===== src/rtl/vigna_mdu_issue_if.sv =====
// vigna_mdu_issue_if: instruction, coprocessor and writeback signals of the M-extension issue block.
interface vigna_mdu_issue_if;
    logic        instr_valid;
    logic        instr_ready;
    logic [31:0] instr;
    logic [31:0] rs1_val;
    logic [31:0] rs2_val;
    logic        cp_valid;
    logic        cp_ready;
    logic [2:0]  cp_func;
    logic [2:0]  cp_id;
    logic [31:0] cp_op1;
    logic [31:0] cp_op2;
    logic [31:0] cp_result;
    logic        wb_valid;
    logic        wb_ready;
    logic [4:0]  wb_rd;
    logic [31:0] wb_data;

    modport master (
        output instr_valid, instr, rs1_val, rs2_val, cp_ready, cp_result, wb_ready,
        input  instr_ready, cp_valid, cp_func, cp_id, cp_op1, cp_op2, wb_valid, wb_rd, wb_data
    );

    modport slave (
        input  instr_valid, instr, rs1_val, rs2_val, cp_ready, cp_result, wb_ready,
        output instr_ready, cp_valid, cp_func, cp_id, cp_op1, cp_op2, wb_valid, wb_rd, wb_data
    );
endinterface


===== src/rtl/vigna_mdu_issue.sv =====
// vigna_mdu_issue: decodes RV32M instructions, resolves divide corner cases locally
// and hands the rest to the coprocessor before writing back.
module vigna_mdu_issue (
    input logic clk,
    input logic resetn,
    vigna_mdu_issue_if.slave bus
);
    typedef enum logic [1:0] {IDLE = 2'd0, ISSUE = 2'd1, WB = 2'd2} state_t;

    state_t      state, next;
    logic [2:0]  func;
    logic [2:0]  cp_id;
    logic [4:0]  rd;
    logic [31:0] op1, op2, wb_data;

    logic [2:0]  f;
    logic        is_m, accept, live, div_zero, ovf, fast;
    logic [31:0] fast_data;
    logic        unused_ok;

    assign f         = bus.instr[14:12];
    assign is_m      = bus.instr[6:0] == 7'b0110011 && bus.instr[31:25] == 7'b0000001;
    assign accept    = bus.instr_valid && bus.instr_ready && is_m;
    assign live      = accept && bus.instr[11:7] != 5'd0;
    assign div_zero  = f[2] && bus.rs2_val == 32'd0;
    assign ovf       = f[2] && !f[0] && bus.rs1_val == 32'h8000_0000 && bus.rs2_val == 32'hFFFF_FFFF;
    assign fast      = div_zero || ovf;
    // div-by-zero: quotient all ones, remainder is the dividend; overflow: quotient INT_MIN, remainder 0
    assign fast_data = div_zero ? (f[1] ? bus.rs1_val : 32'hFFFF_FFFF) : (f[1] ? 32'd0 : 32'h8000_0000);
    assign unused_ok = ^bus.instr[24:15];

    always_ff @(posedge clk)
        state <= !resetn ? IDLE : next;

    always_comb begin
        next = state;
        case (state)
            IDLE:    next = live ? (fast ? WB : ISSUE) : IDLE;
            ISSUE:   next = bus.cp_ready ? WB : ISSUE;
            WB:      next = bus.wb_ready ? IDLE : WB;
            default: next = IDLE;
        endcase
    end

    always_ff @(posedge clk) begin
        if (!resetn) begin
            func    <= 3'd0;
            rd      <= 5'd0;
            op1     <= 32'd0;
            op2     <= 32'd0;
            wb_data <= 32'd0;
            cp_id   <= 3'd0;
        end else begin
            if (accept) begin
                func <= f;
                rd   <= bus.instr[11:7];
                op1  <= bus.rs1_val;
                op2  <= bus.rs2_val;
            end
            if (live && fast)
                wb_data <= fast_data;
            if (state == ISSUE && bus.cp_ready) begin
                wb_data <= bus.cp_result;
                cp_id   <= cp_id + 3'd1;
            end
        end
    end

    assign bus.instr_ready = resetn && state == IDLE;
    assign bus.cp_valid    = state == ISSUE;
    assign bus.cp_func     = func;
    assign bus.cp_id       = cp_id;
    assign bus.cp_op1      = op1;
    assign bus.cp_op2      = op2;
    assign bus.wb_valid    = state == WB;
    assign bus.wb_rd       = rd;
    assign bus.wb_data     = wb_data;
endmodule


===== src/flat_wrapper.sv =====
// flat-port wrapper written by rule: the top's interface ports become plain ports
module vigna_mdu_issue_flat 
  (clk, resetn, bus_instr_valid, bus_instr, bus_rs1_val, bus_rs2_val, bus_cp_ready, bus_cp_result, bus_wb_ready, bus_instr_ready, bus_cp_valid, bus_cp_func, bus_cp_id, bus_cp_op1, bus_cp_op2, bus_wb_valid, bus_wb_rd, bus_wb_data);
  vigna_mdu_issue_if bus_i ();
  input logic clk;
  input logic resetn;
  input wire logic [$bits(bus_i.instr_valid)-1:0] bus_instr_valid;
  input wire logic [$bits(bus_i.instr)-1:0] bus_instr;
  input wire logic [$bits(bus_i.rs1_val)-1:0] bus_rs1_val;
  input wire logic [$bits(bus_i.rs2_val)-1:0] bus_rs2_val;
  input wire logic [$bits(bus_i.cp_ready)-1:0] bus_cp_ready;
  input wire logic [$bits(bus_i.cp_result)-1:0] bus_cp_result;
  input wire logic [$bits(bus_i.wb_ready)-1:0] bus_wb_ready;
  output wire logic [$bits(bus_i.instr_ready)-1:0] bus_instr_ready;
  output wire logic [$bits(bus_i.cp_valid)-1:0] bus_cp_valid;
  output wire logic [$bits(bus_i.cp_func)-1:0] bus_cp_func;
  output wire logic [$bits(bus_i.cp_id)-1:0] bus_cp_id;
  output wire logic [$bits(bus_i.cp_op1)-1:0] bus_cp_op1;
  output wire logic [$bits(bus_i.cp_op2)-1:0] bus_cp_op2;
  output wire logic [$bits(bus_i.wb_valid)-1:0] bus_wb_valid;
  output wire logic [$bits(bus_i.wb_rd)-1:0] bus_wb_rd;
  output wire logic [$bits(bus_i.wb_data)-1:0] bus_wb_data;
  assign bus_i.instr_valid = bus_instr_valid;
  assign bus_i.instr = bus_instr;
  assign bus_i.rs1_val = bus_rs1_val;
  assign bus_i.rs2_val = bus_rs2_val;
  assign bus_i.cp_ready = bus_cp_ready;
  assign bus_i.cp_result = bus_cp_result;
  assign bus_i.wb_ready = bus_wb_ready;
  assign bus_instr_ready = bus_i.instr_ready;
  assign bus_cp_valid = bus_i.cp_valid;
  assign bus_cp_func = bus_i.cp_func;
  assign bus_cp_id = bus_i.cp_id;
  assign bus_cp_op1 = bus_i.cp_op1;
  assign bus_cp_op2 = bus_i.cp_op2;
  assign bus_wb_valid = bus_i.wb_valid;
  assign bus_wb_rd = bus_i.wb_rd;
  assign bus_wb_data = bus_i.wb_data;
  vigna_mdu_issue u_core (.clk(clk), .resetn(resetn), .bus(bus_i));
endmodule

===== config.mk =====
export PLATFORM = asap7
export DESIGN_NAME = vigna_mdu_issue_flat
export DESIGN_NICKNAME = d
export VERILOG_FILES = /design/src/rtl/vigna_mdu_issue_if.sv /design/src/rtl/vigna_mdu_issue.sv /design/src/flat_wrapper.sv
export SDC_FILE = /design/constraint.sdc
export NUM_CORES = 1
export LEC_CHECK = 0
export BUFFER_PORTS_ARGS = -buffer_cell BUFx4_ASAP7_75t_R
export CAP_MARGIN = 5
export CORE_MARGIN = 2
export CORE_UTILIZATION = 50
export CORNER = TC
export DETAILED_ROUTE_END_ITERATION = 16
export GPL_ROUTABILITY_DRIVEN = 0
export PLACE_DENSITY = 0.79
export SETUP_SLACK_MARGIN = 2.0
export SLEW_MARGIN = 0
export SYNTH_ARGS = -nofsm -noshare
export SYNTH_HDL_FRONTEND = slang
export SYNTH_SLANG_ARGS = --single-unit

===== constraint.sdc =====
# times in ps, capacitances in fF
create_clock -name clk -period 309 [get_ports clk]
set_input_delay 0 -clock clk [delete_from_list [all_inputs] [get_ports clk]]
set_output_delay 0 -clock clk [all_outputs]
set_load 2 [all_outputs]

===== asap7_excerpts/config.mk =====
# Some lines of asap7/config.mk
# A value set with ?= is a default, which the design's own settings replace.
export DONT_USE_CELLS          = *x1p*_ASAP7* *xp*_ASAP7*
export DONT_USE_CELLS          += SDF* ICG*
export IO_PLACER_H             ?= M4
export IO_PLACER_V             ?= M5
export MIN_ROUTING_LAYER       ?= M2
export MIN_CLK_ROUTING_LAYER   ?= M4
export MAX_ROUTING_LAYER       ?= M7

===== asap7_excerpts/tech.lef =====
# Some lines of asap7/lef/asap7_tech_1x_201209.lef
LAYER M1
  TYPE ROUTING ;
  DIRECTION VERTICAL ;
  PITCH 0.036 ;
  WIDTH 0.018 ;
END M1
LAYER M2
  TYPE ROUTING ;
  DIRECTION HORIZONTAL ;
  WIDTH 0.018 ;
  PITCH 0.045 0.036 ;
END M2
LAYER M3
  TYPE ROUTING ;
  DIRECTION VERTICAL ;
  PITCH 0.036 ;
  WIDTH 0.018 ;
END M3
LAYER M4
  TYPE ROUTING ;
  DIRECTION HORIZONTAL ;
  PITCH 0.048 ;
  WIDTH 0.024 ;
END M4
LAYER M5
  TYPE ROUTING ;
  DIRECTION VERTICAL ;
  PITCH 0.048 ;
  WIDTH 0.024 ;
END M5
LAYER M6
  TYPE ROUTING ;
  DIRECTION HORIZONTAL ;
  PITCH 0.064 ;
  WIDTH 0.032 ;
END M6
LAYER M7
  TYPE ROUTING ;
  DIRECTION VERTICAL ;
  PITCH 0.064 ;
  WIDTH 0.032 ;
  TYPE ROUTING ;
  DIRECTION VERTICAL ;
END M7
# Some lines of asap7/lef/asap7sc7p5t_28_R_1x_220121a.lef
SITE asap7sc7p5t
  CLASS CORE ;
  SIZE 0.054 BY 0.270 ;
END asap7sc7p5t

===== asap7_excerpts/setRC.tcl =====
# Some lines of asap7/setRC.tcl
# kohm/um and fF/um, for estimates until the routed wires are extracted.
set_layer_rc -layer M2 -resistance 4.62311E-02 -capacitance 1.84542E-01
set_layer_rc -layer M3 -resistance 3.63251E-02 -capacitance 1.53955E-01
set_layer_rc -layer M4 -resistance 2.03083E-02 -capacitance 1.89434E-01
set_layer_rc -layer M5 -resistance 1.93005E-02 -capacitance 1.71593E-01
set_layer_rc -layer M6 -resistance 1.18619E-02 -capacitance 1.76146E-01
set_layer_rc -layer M7 -resistance 1.25311E-02 -capacitance 1.47030E-01
set_wire_rc -signal -resistance 3.23151E-02 -capacitance 1.73323E-01
set_wire_rc -clock -resistance 5.13971E-02 -capacitance 1.44549E-01

===== asap7_excerpts/cells.lib =====
/* An excerpt, not the whole library; the values are those that the flow read. Cells: for some kinds
   of gate, the type with the most instances after synthesis of the first run. Some cells of the
   worst setup path after layout of the first run are included. Some of that path's arcs have their
   delay table, with only the index points near the path's slews and loads. Units and nominal
   conditions, the same in each file, are given once. Other cells, attributes and tables are
   omitted. */
/* asap7/lib/NLDM/asap7sc7p5t_INVBUF_RVT_TT_nldm_220122.lib.gz */
library (asap7sc7p5t_INVBUF_RVT_TT_nldm_211120) {
  delay_model : table_lookup;
  capacitive_load_unit (1,ff);
  leakage_power_unit : "1pW";
  time_unit : "1ps";
  voltage_unit : "1V";
  nom_temperature : 25;
  nom_voltage : 0.7;
  operating_conditions (PVT_0P7V_25C) {
    process : 1;
    temperature : 25;
    voltage : 0.7;
  }
  lu_table_template (delay_template_7x7_x1) {
    variable_1 : input_net_transition;
    variable_2 : total_output_net_capacitance;
  }
  cell (BUFx2_ASAP7_75t_R) {
    area : 0.0729;
    leakage_power () {
      value : 136.426;
    }
    pin (Y) {
      direction : output;
      function : "A";
    }
    pin (A) {
      direction : input;
      capacitance : 0.534279;
      rise_capacitance : 0.534279;
      fall_capacitance : 0.53423;
    }
  }
  cell (BUFx6f_ASAP7_75t_R) {
    area : 0.1458;
    pin (Y) {
      direction : output;
      function : "A";
      timing () {
        related_pin : "A";
        timing_sense : positive_unate;
        timing_type : combinational;
        cell_rise (delay_template_7x7_x1) {
          index_1 ("40, 80");
          index_2 ("2.88, 5.76");
          values ( \
            "24.7103, 27.1907", \
            "31.5073, 34.1041" \
          );
        }
      }
    }
    pin (A) {
      direction : input;
      capacitance : 1.20287;
      rise_capacitance : 1.20169;
      fall_capacitance : 1.20287;
    }
  }
  cell (INVx1_ASAP7_75t_R) {
    area : 0.04374;
    leakage_power () {
      value : 51.1588;
    }
    pin (Y) {
      direction : output;
      function : "!A";
    }
    pin (A) {
      direction : input;
      capacitance : 0.619928;
      rise_capacitance : 0.619928;
      fall_capacitance : 0.619647;
    }
  }
  cell (INVx2_ASAP7_75t_R) {
    area : 0.05832;
    pin (Y) {
      direction : output;
      function : "!A";
      timing () {
        related_pin : "A";
        timing_sense : negative_unate;
        timing_type : combinational;
        cell_fall (delay_template_7x7_x1) {
          index_1 ("40, 80");
          index_2 ("1.44, 2.88");
          values ( \
            "12.5998, 17.2747", \
            "16.4394, 22.9061" \
          );
        }
      }
    }
    pin (A) {
      direction : input;
      capacitance : 1.19281;
      rise_capacitance : 1.19281;
      fall_capacitance : 1.19161;
    }
  }
}
/* asap7/lib/NLDM/asap7sc7p5t_OA_RVT_TT_nldm_211120.lib.gz */
library (asap7sc7p5t_OA_RVT_TT_nldm_211120) {
  lu_table_template (delay_template_7x7_x1) {
    variable_1 : input_net_transition;
    variable_2 : total_output_net_capacitance;
  }
  cell (OA211x2_ASAP7_75t_R) {
    area : 0.11664;
    leakage_power () {
      value : 158.446;
    }
    pin (Y) {
      direction : output;
      function : "(A1 * B * C) + (A2 * B * C)";
      timing () {
        related_pin : "A1";
        timing_sense : positive_unate;
        timing_type : combinational;
        cell_fall (delay_template_7x7_x1) {
          index_1 ("40, 80");
          index_2 ("1.44, 2.88");
          values ( \
            "40.2139, 44.1153", \
            "48.3965, 52.5205" \
          );
        }
      }
    }
    pin (A1) {
      direction : input;
      capacitance : 0.488092;
      rise_capacitance : 0.483123;
      fall_capacitance : 0.488092;
    }
    pin (A2) {
      direction : input;
      capacitance : 0.516908;
      rise_capacitance : 0.516651;
      fall_capacitance : 0.516908;
    }
    pin (B) {
      direction : input;
      capacitance : 0.393812;
      rise_capacitance : 0.393812;
      fall_capacitance : 0.387549;
    }
    pin (C) {
      direction : input;
      capacitance : 0.404454;
      rise_capacitance : 0.404454;
      fall_capacitance : 0.395856;
    }
  }
}
/* asap7/lib/NLDM/asap7sc7p5t_SEQ_RVT_TT_nldm_220123.lib */
library (asap7sc7p5t_SEQ_RVT_TT_nldm_220123) {
  lu_table_template (delay_template_7x7) {
    variable_1 : input_net_transition;
    variable_2 : total_output_net_capacitance;
  }
  cell (DFFHQNx1_ASAP7_75t_R) {
    area : 0.2916;
    leakage_power () {
      value : 229.737;
    }
    pin (QN) {
      direction : output;
      function : "IQN";
      timing () {
        related_pin : "CLK";
        timing_sense : non_unate;
        timing_type : rising_edge;
        cell_rise (delay_template_7x7) {
          index_1 ("20, 40");
          index_2 ("2.88, 5.76, 11.52");
          values ( \
            "64.6866, 77.9935, 101.628", \
            "70.0953, 83.3979, 107.046" \
          );
        }
      }
    }
    pin (CLK) {
      direction : input;
      capacitance : 0.474736;
      rise_capacitance : 0.474467;
      fall_capacitance : 0.474736;
    }
    pin (D) {
      direction : input;
      capacitance : 0.558822;
      rise_capacitance : 0.558822;
      fall_capacitance : 0.555706;
    }
    ff (IQN,IQNN) {
      clocked_on : "CLK";
      next_state : "!D";
    }
  }
}
/* asap7/lib/NLDM/asap7sc7p5t_SIMPLE_RVT_TT_nldm_211120.lib.gz */
library (asap7sc7p5t_SIMPLE_RVT_TT_nldm_211120) {
  lu_table_template (delay_template_7x7_x1) {
    variable_1 : input_net_transition;
    variable_2 : total_output_net_capacitance;
  }
  cell (NAND2x1_ASAP7_75t_R) {
    area : 0.08748;
    leakage_power () {
      value : 91.2355;
    }
    pin (Y) {
      direction : output;
      function : "(!A) + (!B)";
    }
    pin (A) {
      direction : input;
      capacitance : 0.990183;
      rise_capacitance : 0.990183;
      fall_capacitance : 0.953971;
    }
    pin (B) {
      direction : input;
      capacitance : 0.990331;
      rise_capacitance : 0.988843;
      fall_capacitance : 0.990331;
    }
  }
  cell (NOR3x2_ASAP7_75t_R) {
    area : 0.2916;
    pin (Y) {
      direction : output;
      function : "(!A * !B * !C)";
      timing () {
        related_pin : "B";
        timing_sense : negative_unate;
        timing_type : combinational;
        cell_fall (delay_template_7x7_x1) {
          index_1 ("10, 20");
          index_2 ("5.76, 11.52");
          values ( \
            "19.7299, 29.3453", \
            "23.1559, 32.7331" \
          );
        }
      }
    }
    pin (A) {
      direction : input;
      capacitance : 2.66285;
      rise_capacitance : 2.66285;
      fall_capacitance : 2.65501;
    }
    pin (B) {
      direction : input;
      capacitance : 2.60414;
      rise_capacitance : 2.50222;
      fall_capacitance : 2.60414;
    }
    pin (C) {
      direction : input;
      capacitance : 2.40228;
      rise_capacitance : 2.28919;
      fall_capacitance : 2.40228;
    }
  }
  cell (OR3x1_ASAP7_75t_R) {
    area : 0.08748;
    pin (Y) {
      direction : output;
      function : "(A) + (B) + (C)";
      timing () {
        related_pin : "B";
        timing_sense : positive_unate;
        timing_type : combinational;
        cell_fall (delay_template_7x7_x1) {
          index_1 ("10, 20");
          index_2 ("2.88, 5.76");
          values ( \
            "38.094, 48.3869", \
            "40.4876, 50.7821" \
          );
        }
      }
    }
    pin (A) {
      direction : input;
      capacitance : 0.591509;
      rise_capacitance : 0.591509;
      fall_capacitance : 0.589412;
    }
    pin (B) {
      direction : input;
      capacitance : 0.553062;
      rise_capacitance : 0.541743;
      fall_capacitance : 0.553062;
    }
    pin (C) {
      direction : input;
      capacitance : 0.553348;
      rise_capacitance : 0.540973;
      fall_capacitance : 0.553348;
    }
  }
}

---- Word-level counts from Yosys, hierarchy flattened ----
Index checks and enable logic that the tools add are counted.
storage, ports and cells
  flip-flop bits (word level) ............. 109
  bits of input ports ..................... 133
  logic and storage cells ................. 41
cells by class
  add/sub/neg operators ................... 1
  eq/ne operators ......................... 6
  mux-type cells .......................... 10
  reductions and logical operators ........ 17
operator list
  kind                    count
  $mux W32                5
  $eq A32 B32 Y1 const B  2
  $logic_not A32 Y1       1
  $logic_and A1 B1 Y1     11
  $mux W2                 4
  $eq A7 B1 Y1 const B    1
  $eq A7 B6 Y1 const B    1
  $pmux W2 S3             1
  $reduce_bool A5 Y1      1
  $add A3 B1 Y3 const B   1
  $eq A2 B1 Y1 const B    1
  $eq A2 B2 Y1 const B    1
  $logic_not A2 Y1        1
  $reduce_bool A2 Y1      1
  $logic_not A1 Y1        1
  $logic_or A1 B1 Y1      1

---- Logic depth before layout (Yosys ltp) ----
Gate-level depths: netlist of the first run.
  word-level depth ........................ 8
  mapped depth ............................ 8
  gate-level depth less buffers ........... 6

---- Least setup slack after synthesis of the first run ----
OpenSTA, ideal clock, no wires.
  path kind ............................... reg-to-reg
  from .................................... register u_core.state[1]
  to ...................................... register u_core.wb_data[22], in the netlist u_core.bus.wb_data[22]
  library setup time ...................... 20.1 ps
  data arrival time ....................... 266.7 ps
  setup slack ............................. 22.2 ps
  stages on the path, launching flop included .. 8
  path buffers ............................ 1
  period minus slack after synthesis ...... 286.8 ps
  cell sequence ........................... DFFHQNx1 INVx1 OR3x1 OR4x1 NOR3x2 BUFx2 OR4x1 OA211x2
between the ends
  cells in the longest elaborated chain, start to end .. 7
RTL lines
  element                              RTL line               RTL
  start, declared                      vigna_mdu_issue.sv:10  state_t state, next;
  start signal, assigned               vigna_mdu_issue.sv:33  state <= !resetn ? IDLE : next;
  $logic_not A2 Y1                     vigna_mdu_issue.sv:69  assign bus.instr_ready = resetn && state == IDLE;
  $logic_and A1 B1 Y1                  vigna_mdu_issue.sv:69
  $logic_and A1 B1 Y1 (2 in a row)     vigna_mdu_issue.sv:23  assign accept = bus.instr_valid && bus.instr_ready && is_m;
  $logic_and A1 B1 Y1                  vigna_mdu_issue.sv:24  assign live = accept && bus.instr[11:7] != 5'd0;
  $logic_and A1 B1 Y1                  vigna_mdu_issue.sv:60  if (live && fast)
  $reduce_bool A2 Y1 (no source line)  n/a
  end signal, assigned                 vigna_mdu_issue.sv:61  wb_data <= fast_data;
  end signal, assigned                 vigna_mdu_issue.sv:63  wb_data <= bus.cp_result;
  end, declared                        vigna_mdu_issue.sv:14  logic [31:0] op1, op2, wb_data;
Several ways; a longest one is shown, not always the timed one.
A chain may end at the register's enable or synchronous reset.

---- Worst setup path in the final report of the first run ----
  from .................................... register u_core.state[1]
  to ...................................... register u_core.wb_data[29], in the netlist u_core.bus.wb_data[29]
The elaborated chain is that of the path after synthesis.

---- The excerpt's cells in the synthesized netlist of the first run ----
instances and area
  cell type                      count  area of all instances (sq um)
  INVx1                          125    5.468
  DFFHQNx1                       109    31.784
  OA211x2                        105    12.247
  NAND2x1                        76     6.648
  BUFx2                          47     3.426
  OR3x1                          7      0.612
  BUFx6f                         3      0.437
  NOR3x2                         2      0.583
  types not in the excerpt (18)  157    17.263
  total                          631    78.470

---- Worst setup path after layout of the first run, arc by arc ----
Loads are pin plus wire capacitance. Wire resistance can move a delay away from a plain table lookup.
launch
  path kind ............................... reg-to-reg
  clock arrival at the launching flip-flop .. 66.7 ps
arcs
  cell type  pins       edge in and out  wire delay to the input (ps)  slew at the input (ps)  fanout  load (fF)  cell delay (ps)  arrival at the output (ps)
  DFFHQNx1   CLK to QN  rise to rise     0.0                           30.0                    4       3.28       69.1             135.9
  INVx2      A to Y     rise to fall     0.3                           41.1                    4       2.50       16.1             152.3
  OR3x1      B to Y     fall to fall     0.2                           18.3                    4       2.93       40.1             192.6
  BUFx3      A to Y     fall to fall     0.3                           27.3                    1       1.44       24.2             217.1
  NOR3x1     A to Y     fall to rise     0.1                           8.5                     2       1.59       13.7             230.9
  AND5x2     A to Y     rise to rise     0.1                           24.5                    5       6.84       47.6             278.6
  BUFx6f     A to Y     rise to rise     1.2                           41.4                    2       5.24       26.8             306.6
  NOR3x2     B to Y     rise to fall     0.4                           13.3                    8       7.56       23.4             330.4
  OA211x2    A1 to Y    fall to fall     1.4                           46.1                    1       0.81       39.7             371.5
end of the path
  data arrival time ....................... 371.5 ps
  required time ........................... 372.8 ps
  setup slack ............................. 1.3 ps

==> results.yml, run 1 <==
cts:
  h-tree-depth: 3
  clk_latency_ps: 67
  cts.sinks: 109
  cts.clk_slew.worst_paths_ps: 30
  cts_tree: "built"
  clock_tree.root_cell: "BUFx4"
  cts_max_path_buffers: 2
  cts-buffers-inserted: 9
setup_path:
  slowest_delay_ps: 69
  worstPathMaxFanout: 8
  arrival_ps: 372
  critPathKind: "register to register"
  path_cells: "INVx2 -> OR3x1 -> BUFx3 -> NOR3x1 -> AND5x2 -> BUFx6f -> NOR3x2 -> OA211x2"
  cp-end-kind: "register"
  reg2regPathDepth: 8
  r2r-end: "u_core.bus.wb_data[29]$_SDFFE_PN0P_"
  critPathLaunchType: "register"
  rrSetupSlack_ps: 1
  rr_startpoint: "u_core.state[1]$_SDFF_PN0_"
  slowest_stage: "DFFHQNx1"
  cp.required_ps: 373
synth:
  synth_fp_nets: 764
  syn_area_um2: 78.5
  synth_top_area_cell: "DFFHQNx1"
  ys_warn_count: 1
  synth_top_area_frac: 0.405
  ys_seq_area_frac: 0.405
  ys_ff_latch: 109
  netlist_instances: 631
  synth_area_leaders: "DFFHQNx1 41%, OA211x2 16%, NAND2x1 8.5%"
  post_synth_num_cell_types: 26
  syn_area_per_cell_um2: 0.124
timing:
  worstMarginPinSlew_ps: 251
  max_slew_margin: 0.215
  setup_viol_count_final: 0
  final.period_utilization: 0.996
  rsz0062_at_grt: "true"
  fmax_mhz: 3250
  drv_slew: 0
  fin_ws_ps: 1.31
  period_minus_slack_ps: 308
  final_hold_viol_count: 0
  fin_skew_ps: 4.15
routing:
  m3_length_mm: 1.24
  drtPass1Iterations: 4
  vias_per_cell: 6.82
  routed.top_layer: "M5"
  routed_wl_mm: 2.65
  via_count: 7771
  wl_m4_um: 376
  wl_per_cell_um: 2.33
  route.detailed.drc: 0
  drtIter0Drc: 219
  ant_nets: 0
  drt-m2-wl_um: 829
global_route:
  grt.total_usage: 0.113
  grt_remaining_overflow: 0
  grt_first_pass_wirelength_mm: 3.91
  grt_pass1_vias: 7346
  grt_max_degree: 108
die:
  coreArea_um2: 152
  die_h_um: 16.5
  die_x_um: 16.5
  fp-row-count: 45
  start_util: 0.518
  ios: 243
  dieArea_um2: 273
placed_design:
  place_hpwl_mm: 1.81
  numPortBuffers: 232
  dp_cells: 920
  detailedPlace.worstSlack_ps: 1.64
power:
  ir_drop_mv: 3.40
  fin_total_pwr_mw: 0.748
  total_leakage_power_nw: 140
  p_per_area_mw_per_mm2: 6210
job:
  drv_cap: 0
worst_hold_path:
  whs_endpoint: "u_core.state[1]$_SDFF_PN0_"
  hold_class: "input port to register"
  hold_start: "resetn"
  hold_depth: 5
finish:
  final_cell_mix: "241 x BUFx4, 193 x BUFx2, 124 x INVx1"
  drive_gt1_frac: 0.593
  fin_util: 0.795
  fill_cells: 698
  final_common_cell: "BUFx4"
  diodes: 0
  layoutNonFillerInstCount: 1139
  fin_nets: 1177
  area_delta_synth_final_pct: 53.6
outcome:
  status: "finished clean"
what timing repair did:
action                                  4_1_cts  5_1_grt
endpoints found under the hold margin       106        6
pin swaps                                     0       13
setup buffers                                 0        8
hold buffers                                185        6
endpoints found under the setup margin       31       54
cloned                                        1        4
gates resized for setup                       2        7
where the power goes:
part | switching, mW | total (mW) | internal, mW
combinational | 0.0388 | 0.114 | 0.0753
clock | 0.137 | 0.220 | 0.0827
sequential | 0.00000660 | 0.414 | 0.414
sequential cells by signal, indices dropped and copies added (netlist names):
signal,flops
u_core.bus.cp_op2,32
u_core.bus.wb_data,32
u_core.bus.cp_id,3
u_core.state,2
u_core.bus.wb_rd,5
u_core.bus.cp_func,3
u_core.bus.cp_op1,32
worst max path at each step:
stage / from / endpoint / slack (ps) / depth (start not counted)
6_report: u_core.state[1]$_SDFF_PN0_ / u_core.bus.wb_data[29]$_SDFFE_PN0P_ / 1 / 8
3_5_place_dp: u_core.state[1]$_SDFF_PN0_ / u_core.bus.wb_data[10]$_SDFFE_PN0P_ / 2 / 6
5_1_grt: u_core.state[1]$_SDFF_PN0_ / u_core.bus.wb_data[1]$_SDFFE_PN0P_ / -5 / 7
4_1_cts: u_core.state[1]$_SDFF_PN0_ / u_core.bus.wb_data[23]$_SDFFE_PN0P_ / 4 / 7
3_3_place_gp: u_core.state[1]$_SDFF_PN0_ / u_core.bus.wb_data[17]$_SDFFE_PN0P_ / 7 / 6
2_1_floorplan: u_core.state[1]$_SDFF_PN0_ / u_core.bus.wb_data[22]$_SDFFE_PN0P_ / 22 / 7
Yosys cell counts:
cell,instances
BUFx3,3
AND5x1,3
NOR3x2,2
NAND3x1,1
OR2x2,4
AND4x1,9
BUFx6f,3
OR3x1,7
AO221x1,1
BUFx2,47
NOR3x1,2
AOI21x1,2
AO22x1,31
OA211x2,105
OA21x2,32
AO21x1,2
AND5x2,1
NOR2x1,5
XNOR2x2,2
AND2x2,5
NAND2x1,76
INVx1,125
AND3x1,4
OR4x1,45
DFFHQNx1,109
OR5x1,5
metal layers:
metal,GRT usage,vias to the layer above
M7,0,-
M6,0,0
M5,0.0496,0
M4,0.0561,147
M3,0.225,592
M2,0.223,4024
M1,-,3008
logic make-up after synthesis:
| kind of cell | after synthesis | share of synthesized area |
|---|---|---|
| and+or+nand+nor | 169 | 0.212 |
| AOI/OAI and AO/OA | 173 | 0.257 |
| buffers and inverters | 178 | 0.122 |
| xor gates and xnor gates | 2 | 0.00409 |
| DFF | 109 | 0.405 |
cell type report:
| cell class | instances | area (um^2) | area share |
|---|---|---|---|
| clock inverters | 3 | 0.219 | 0.00181 |
| clock buffers | 13 | 1.39 | 0.0115 |
| multi-input cells | 347 | 37.8 | 0.314 |
| well taps | 90 | 2.62 | 0.0218 |
| flip-flops and latches | 109 | 31.8 | 0.264 |
| repair buffers | 452 | 41.2 | 0.342 |
| inverters | 125 | 5.48 | 0.0455 |
critical path: cells and delay by family, from the launching register on:
| kind | cells | cell delay [ps] |
|---|---|---|
| buf+inv | 3 | 67 |
| simple gates | 4 | 125 |
| flops | 1 | 69 |
| compound gates | 1 | 40 |
stage by stage:
stage / setup TNS (ps) / hold WS (ps) / cell area, um^2
after CTS: 0 / 1.18 / 119
after global routing: -87.5 / -0.0267 / 121
after floorplan: 0 / 12.5 / 78.5
final: 0 / 1.18 / 121
after global placement: 0 / 35.8 / 103
after detailed placement: 0 / 36.4 / 103
No activity file was read; power rests on OpenSTA's default activity.
==> run 2: changes to the inputs <==
Settings changed: BUFFER_PORTS_ARGS -buffer_cell BUFx4_ASAP7_75t_R to -buffer_cell BUFx2_ASAP7_75t_R, CORE_ASPECT_RATIO set to 1.2.
==> results.yml, run 2 (synthesized netlist as in run 1, its figures left out) <==
outcome:
  status: "finished clean"
setup_path:
  reg2regPathDepth: 8
  cp.buffers_inverters: 4
  slowest_delay_ps: 59
  crit_family: "simple AND/OR/NAND/NOR gates"
  arrival_ps: 362
  cp.required_ps: 365
  rrSetupSlack_ps: 3
  path_cells: "INVx1 -> OR3x1 -> OR3x2 -> BUFx6f -> BUFx12f -> NAND2x2 -> OA211x2 -> BUFx3"
  cp-end-kind: "register"
  slowest_stage: "DFFHQNx1"
  rr_startpoint: "u_core.state[0]$_SDFF_PN0_"
  critPathLaunchType: "register"
  r2r-end: "u_core.bus.cp_op1[22]$_SDFFE_PN0P_"
  critPathKind: "register to register"
  worstPathMaxFanout: 34
  crit_start: "u_core.state[0]$_SDFF_PN0_"
routing:
  routed.top_layer: "M5"
  m3_length_mm: 1.34
  routed_wl_mm: 2.70
  wl_m4_um: 344
  ant_nets: 0
  drtIter0Drc: 247
  wl_per_cell_um: 2.19
  route.detailed.drc: 0
  vias_per_cell: 6.60
  via_count: 8110
  drtPass1Iterations: 6
  drt-m2-wl_um: 824
die:
  start_util: 0.513
  ios: 243
  die_x_um: 15.4
  dieArea_um2: 274
  coreArea_um2: 153
  fp-row-count: 50
  die_h_um: 17.7
global_route:
  grt_pass1_vias: 7204
  grt.total_usage: 0.106
  grt_remaining_overflow: 0
  grt_first_pass_wirelength_mm: 3.77
  grt_max_degree: 108
power:
  p_per_area_mw_per_mm2: 5940
  switching_power_mw: 0.171
  power_frac_seq: 0.580
  pwr-share-clk: 0.274
  fin_total_pwr_mw: 0.714
  power_frac_comb: 0.146
  p_int_mw: 0.543
  p_sw_frac: 0.239
  total_leakage_power_nw: 134
  ir_drop_mv: 2.53
cts:
  h-tree-depth: 3
  clk_latency_ps: 66
  cts_max_path_buffers: 2
  cts-buffers-inserted: 9
  cts.sinks: 109
  clock_tree.root_cell: "BUFx4"
  cts.clk_slew.worst_paths_ps: 30
  cts_tree: "built"
timing:
  worstMarginPinSlew_ps: 243
  setup-tns-final_ps: 0
  final.period_utilization: 0.989
  fin_skew_ps: 4.09
  fmax_mhz: 3270
  drv_slew: 0
  final_hold_viol_count: 0
  setup_viol_count_final: 0
  period_minus_slack_ps: 306
  rsz0062_at_grt: "true"
  max_slew_margin: 0.242
  fin_ws_ps: 3.29
  holdWs_ps: 3.01
finish:
  drive_gt1_frac: 0.635
  fin_util: 0.786
  fin_area_um2: 120
  final_common_cell: "BUFx2"
  diodes: 0
  area_delta_synth_final_pct: 53.3
  final_cell_mix: "517 x BUFx2, 124 x INVx1, 109 x DFFHQNx1"
  layoutNonFillerInstCount: 1229
  fin_nets: 1260
  fill_cells: 683
placed_design:
  numPortBuffers: 232
  place_hpwl_mm: 1.73
  dp_cells: 924
  placed_cell_area_um2: 96.2
  detailedPlace.worstSlack_ps: 10.7
worst_hold_path:
  hold_start: "bus_rs1_val[2]"
  hold_class: "input port to register"
  whs_endpoint: "u_core.bus.cp_op1[2]$_SDFFE_PN0P_"
  hold_depth: 4
job:
  drv_cap: 0
run 2: routing by layer:
| metal | track usage | vias up |
|---|---|---|
| M5 | 0.0585 | 0 |
| M3 | 0.215 | 663 |
| M6 | 0 | 0 |
| M7 | 0 | - |
| M2 | 0.199 | 4110 |
| M4 | 0.0481 | 170 |
| M1 | - | 3167 |
run 2: repair_timing:
item                       4_1_cts  5_1_grt
setup buffers                    0        5
setup endpoints to repair        0       75
resized for setup                0       20
hold endpoints to repair       106       46
hold buffers                   188       97
run 2: worst reg2reg max path: stages (launching register included):
cell      delay, ps
DFFHQNx1         59
INVx1            14
OR3x1            42
OR3x2            53
BUFx6f           24
BUFx12f          22
NAND2x2          35
OA211x2          29
BUFx3            18
run 2: worst max-delay path by stage:
stage | end | cells past startpoint
after global routing | u_core.bus.cp_op1[22]$_SDFFE_PN0P_ | 8
after CTS | u_core.bus.cp_op1[27]$_SDFFE_PN0P_ | 7
final | u_core.bus.cp_op1[22]$_SDFFE_PN0P_ | 8
after detailed placement | u_core.bus.wb_data[19]$_SDFFE_PN0P_ | 7
after global placement | u_core.bus.wb_data[21]$_SDFFE_PN0P_ | 7
after floorplan | u_core.bus.wb_data[22]$_SDFFE_PN0P_ | 7
run 2: cell type report:
type / instances / area [um^2] / area share
clock inverters: 2 / 0.146 / 0.00121
repair buffers: 538 / 41.0 / 0.341
flip-flops and latches: 109 / 31.8 / 0.264
multi-input cells: 344 / 37.9 / 0.315
inverters: 125 / 5.48 / 0.0456
clock buffers: 11 / 1.11 / 0.00921
well taps: 100 / 2.92 / 0.0242
run 2: power groups by stage:
stage	sequential [mW]	combinational [mW]	clock (mW)
global placement	0.433	0.0556	0
finish	0.414	0.104	0.196
floorplan	0.433	0.0204	0
CTS	0.414	0.0824	0.195
global route	0.414	0.108	0.206
detailed placement	0.433	0.0561	0
==> run 3: changes to the inputs <==
Clock period 309 ps to 330 ps, I/O delays scaled along.
==> results.yml, run 3 (synthesized netlist as in run 1, its figures left out) <==
routing:
  ant_nets: 0
  wl_per_cell_um: 2.22
  drt-m2-wl_um: 828
  wl_m4_um: 342
  drtPass1Iterations: 5
  m3_length_mm: 1.36
  vias_per_cell: 6.69
  drtIter0Drc: 374
  route.detailed.drc: 0
  routed_wl_mm: 2.71
  via_count: 8194
timing:
  fin_skew_ps: 4.05
  drv_slew: 0
  final.period_utilization: 1.03
  final_hold_viol_count: 0
  period_minus_slack_ps: 340
  fmax_mhz: 2940
  rsz0062_at_grt: "true"
  worstMarginPinSlew_ps: 246
  fin_ws_ps: -10.3
  setup_viol_count_final: 10
  max_slew_margin: 0.231
setup_path:
  slowest_delay_ps: 62
  cp_common_cell: "OR3x1"
  arrival_ps: 396
  crit_family: "simple AND/OR/NAND/NOR gates"
  path_cells: "INVx1 -> OR3x1 -> OR3x1 -> BUFx8 -> NAND2x1 -> OA211x2 -> BUFx2"
  critPathKind: "register to register"
  cp.buffers_inverters: 3
  critPathLaunchType: "register"
  reg2regPathDepth: 7
  rr_startpoint: "u_core.state[0]$_SDFF_PN0_"
  r2r-end: "u_core.bus.cp_op1[25]$_SDFFE_PN0P_"
  cp.required_ps: 385
  cp-end-kind: "register"
  rrSetupSlack_ps: -10
  slowest_stage: "DFFHQNx1"
  worstPathMaxFanout: 62
cts:
  h-tree-depth: 3
  cts.sinks: 109
  cts_max_path_buffers: 2
  cts-buffers-inserted: 9
  cts.clk_slew.worst_paths_ps: 29
  cts_tree: "built"
  clk_latency_ps: 67
  clock_tree.root_cell: "BUFx4"
global_route:
  use_m2: 0.199
  use_m4: 0.0513
  grt.total_usage: 0.109
  m3_usage: 0.227
  grt_remaining_overflow: 0
  busiest_layer: "M3"
  grt_max_degree: 108
  grt_first_pass_wirelength_mm: 3.87
  grt_pass1_vias: 7438
die:
  fp-row-count: 50
  die_x_um: 15.4
  ios: 243
  start_util: 0.513
  dieArea_um2: 274
  die_h_um: 17.7
  coreArea_um2: 153
placed_design:
  placed_cell_area_um2: 95.6
  numPortBuffers: 232
  place_hpwl_mm: 1.77
outcome:
  violations: "setup timing"
  status: "complete, but fails checks"
worst_hold_path:
  hold_depth: 4
  hold_start: "bus_rs1_val[31]"
  whs_endpoint: "u_core.bus.cp_op1[31]$_SDFFE_PN0P_"
  hold_class: "input port to register"
finish:
  drive_gt1_frac: 0.621
  fin_area_um2: 118
  diodes: 0
  final_common_cell: "BUFx2"
  final_cell_mix: "520 x BUFx2, 125 x INVx1, 109 x DFFHQNx1"
  fin_util: 0.773
  fin_nets: 1253
  area_delta_synth_final_pct: 50.8
job:
  drv_cap: 0
power:
  ir_drop_mv: 2.23
  total_leakage_power_nw: 128
  p_per_area_mw_per_mm2: 5910
-- run 3: cell types whose count changed in the layout (fill, tap and decap cells not counted), moves of 2 or more --
cell and change:
NAND2x1 +12, BUFx3 -3, BUFx2 +3, NAND2x2 -12
BUFx16f -2, INVx3 -2
-- run 3: cell type report --
type	instances	area [um^2]
Clock buffer	15	1.66
Tap cell	100	2.92
Multi-Input combinational cell	344	37.1
Inverter	125	5.47
Timing Repair Buffer	531	39.3
Fill cell	674	34.8
Sequential cell	109	31.8
-- run 3: worst max path at each step --
stage | cells past startpoint | endpoint | start
6_report | 7 | u_core.bus.cp_op1[25]$_SDFFE_PN0P_ | u_core.state[0]$_SDFF_PN0_
5_1_grt | 7 | u_core.bus.cp_op1[25]$_SDFFE_PN0P_ | u_core.state[0]$_SDFF_PN0_
4_1_cts | 7 | u_core.bus.cp_op1[12]$_SDFFE_PN0P_ | u_core.state[1]$_SDFF_PN0_
3_5_place_dp | 6 | u_core.bus.wb_data[17]$_SDFFE_PN0P_ | u_core.state[1]$_SDFF_PN0_
3_3_place_gp | 6 | u_core.bus.wb_data[18]$_SDFFE_PN0P_ | u_core.state[1]$_SDFF_PN0_
2_1_floorplan | 7 | u_core.bus.wb_data[22]$_SDFFE_PN0P_ | u_core.state[1]$_SDFF_PN0_
-- run 3: repair_timing --
item	CTS	global route
resized for setup	0	3
endpoints found under the hold margin	106	46
endpoints found under the setup margin	0	27
hold buffers	188	97
setup buffers	0	2
-- run 3: layer usage --
layer / share of wire / up-vias
M1: - / 3155
M2: 0.31 / 4162
M3: 0.50 / 702
M4: 0.13 / 175
M5: 0.068 / 0
M6: 0 / 0
M7: 0 / -
-- run 3: power breakdown --
part / switching, mW / internal [mW] / leakage, nW
clock: 0.124 / 0.0892 / 2.03
sequential: 0.00000632 / 0.388 / 23.8
combinational: 0.0382 / 0.0600 / 102
-- run 3: worst register-to-register path, stage delays in order, from the launching register on --
cell and delay, ps:
DFFHQNx1 62, INVx1 23, OR3x1 45, OR3x1 40, BUFx8 41, NAND2x1 68
OA211x2 32, BUFx2 19
-- run 3: metrics by stage --
stage	setup slack [ps]	hold WS [ps]	power, mW	TNS, ps	instances
2_1_floorplan	43.2	12.5	0.424	0	631
3_3_place_gp	33.2	31.7	0.457	0	922
3_5_place_dp	27.6	30.8	0.458	0	922
4_1_cts	15.7	-36.0	0.679	0	1125
5_1_grt	1.57	0.601	0.713	0	1224
6_report	-10.3	3.68	0.700	-30.9	1224
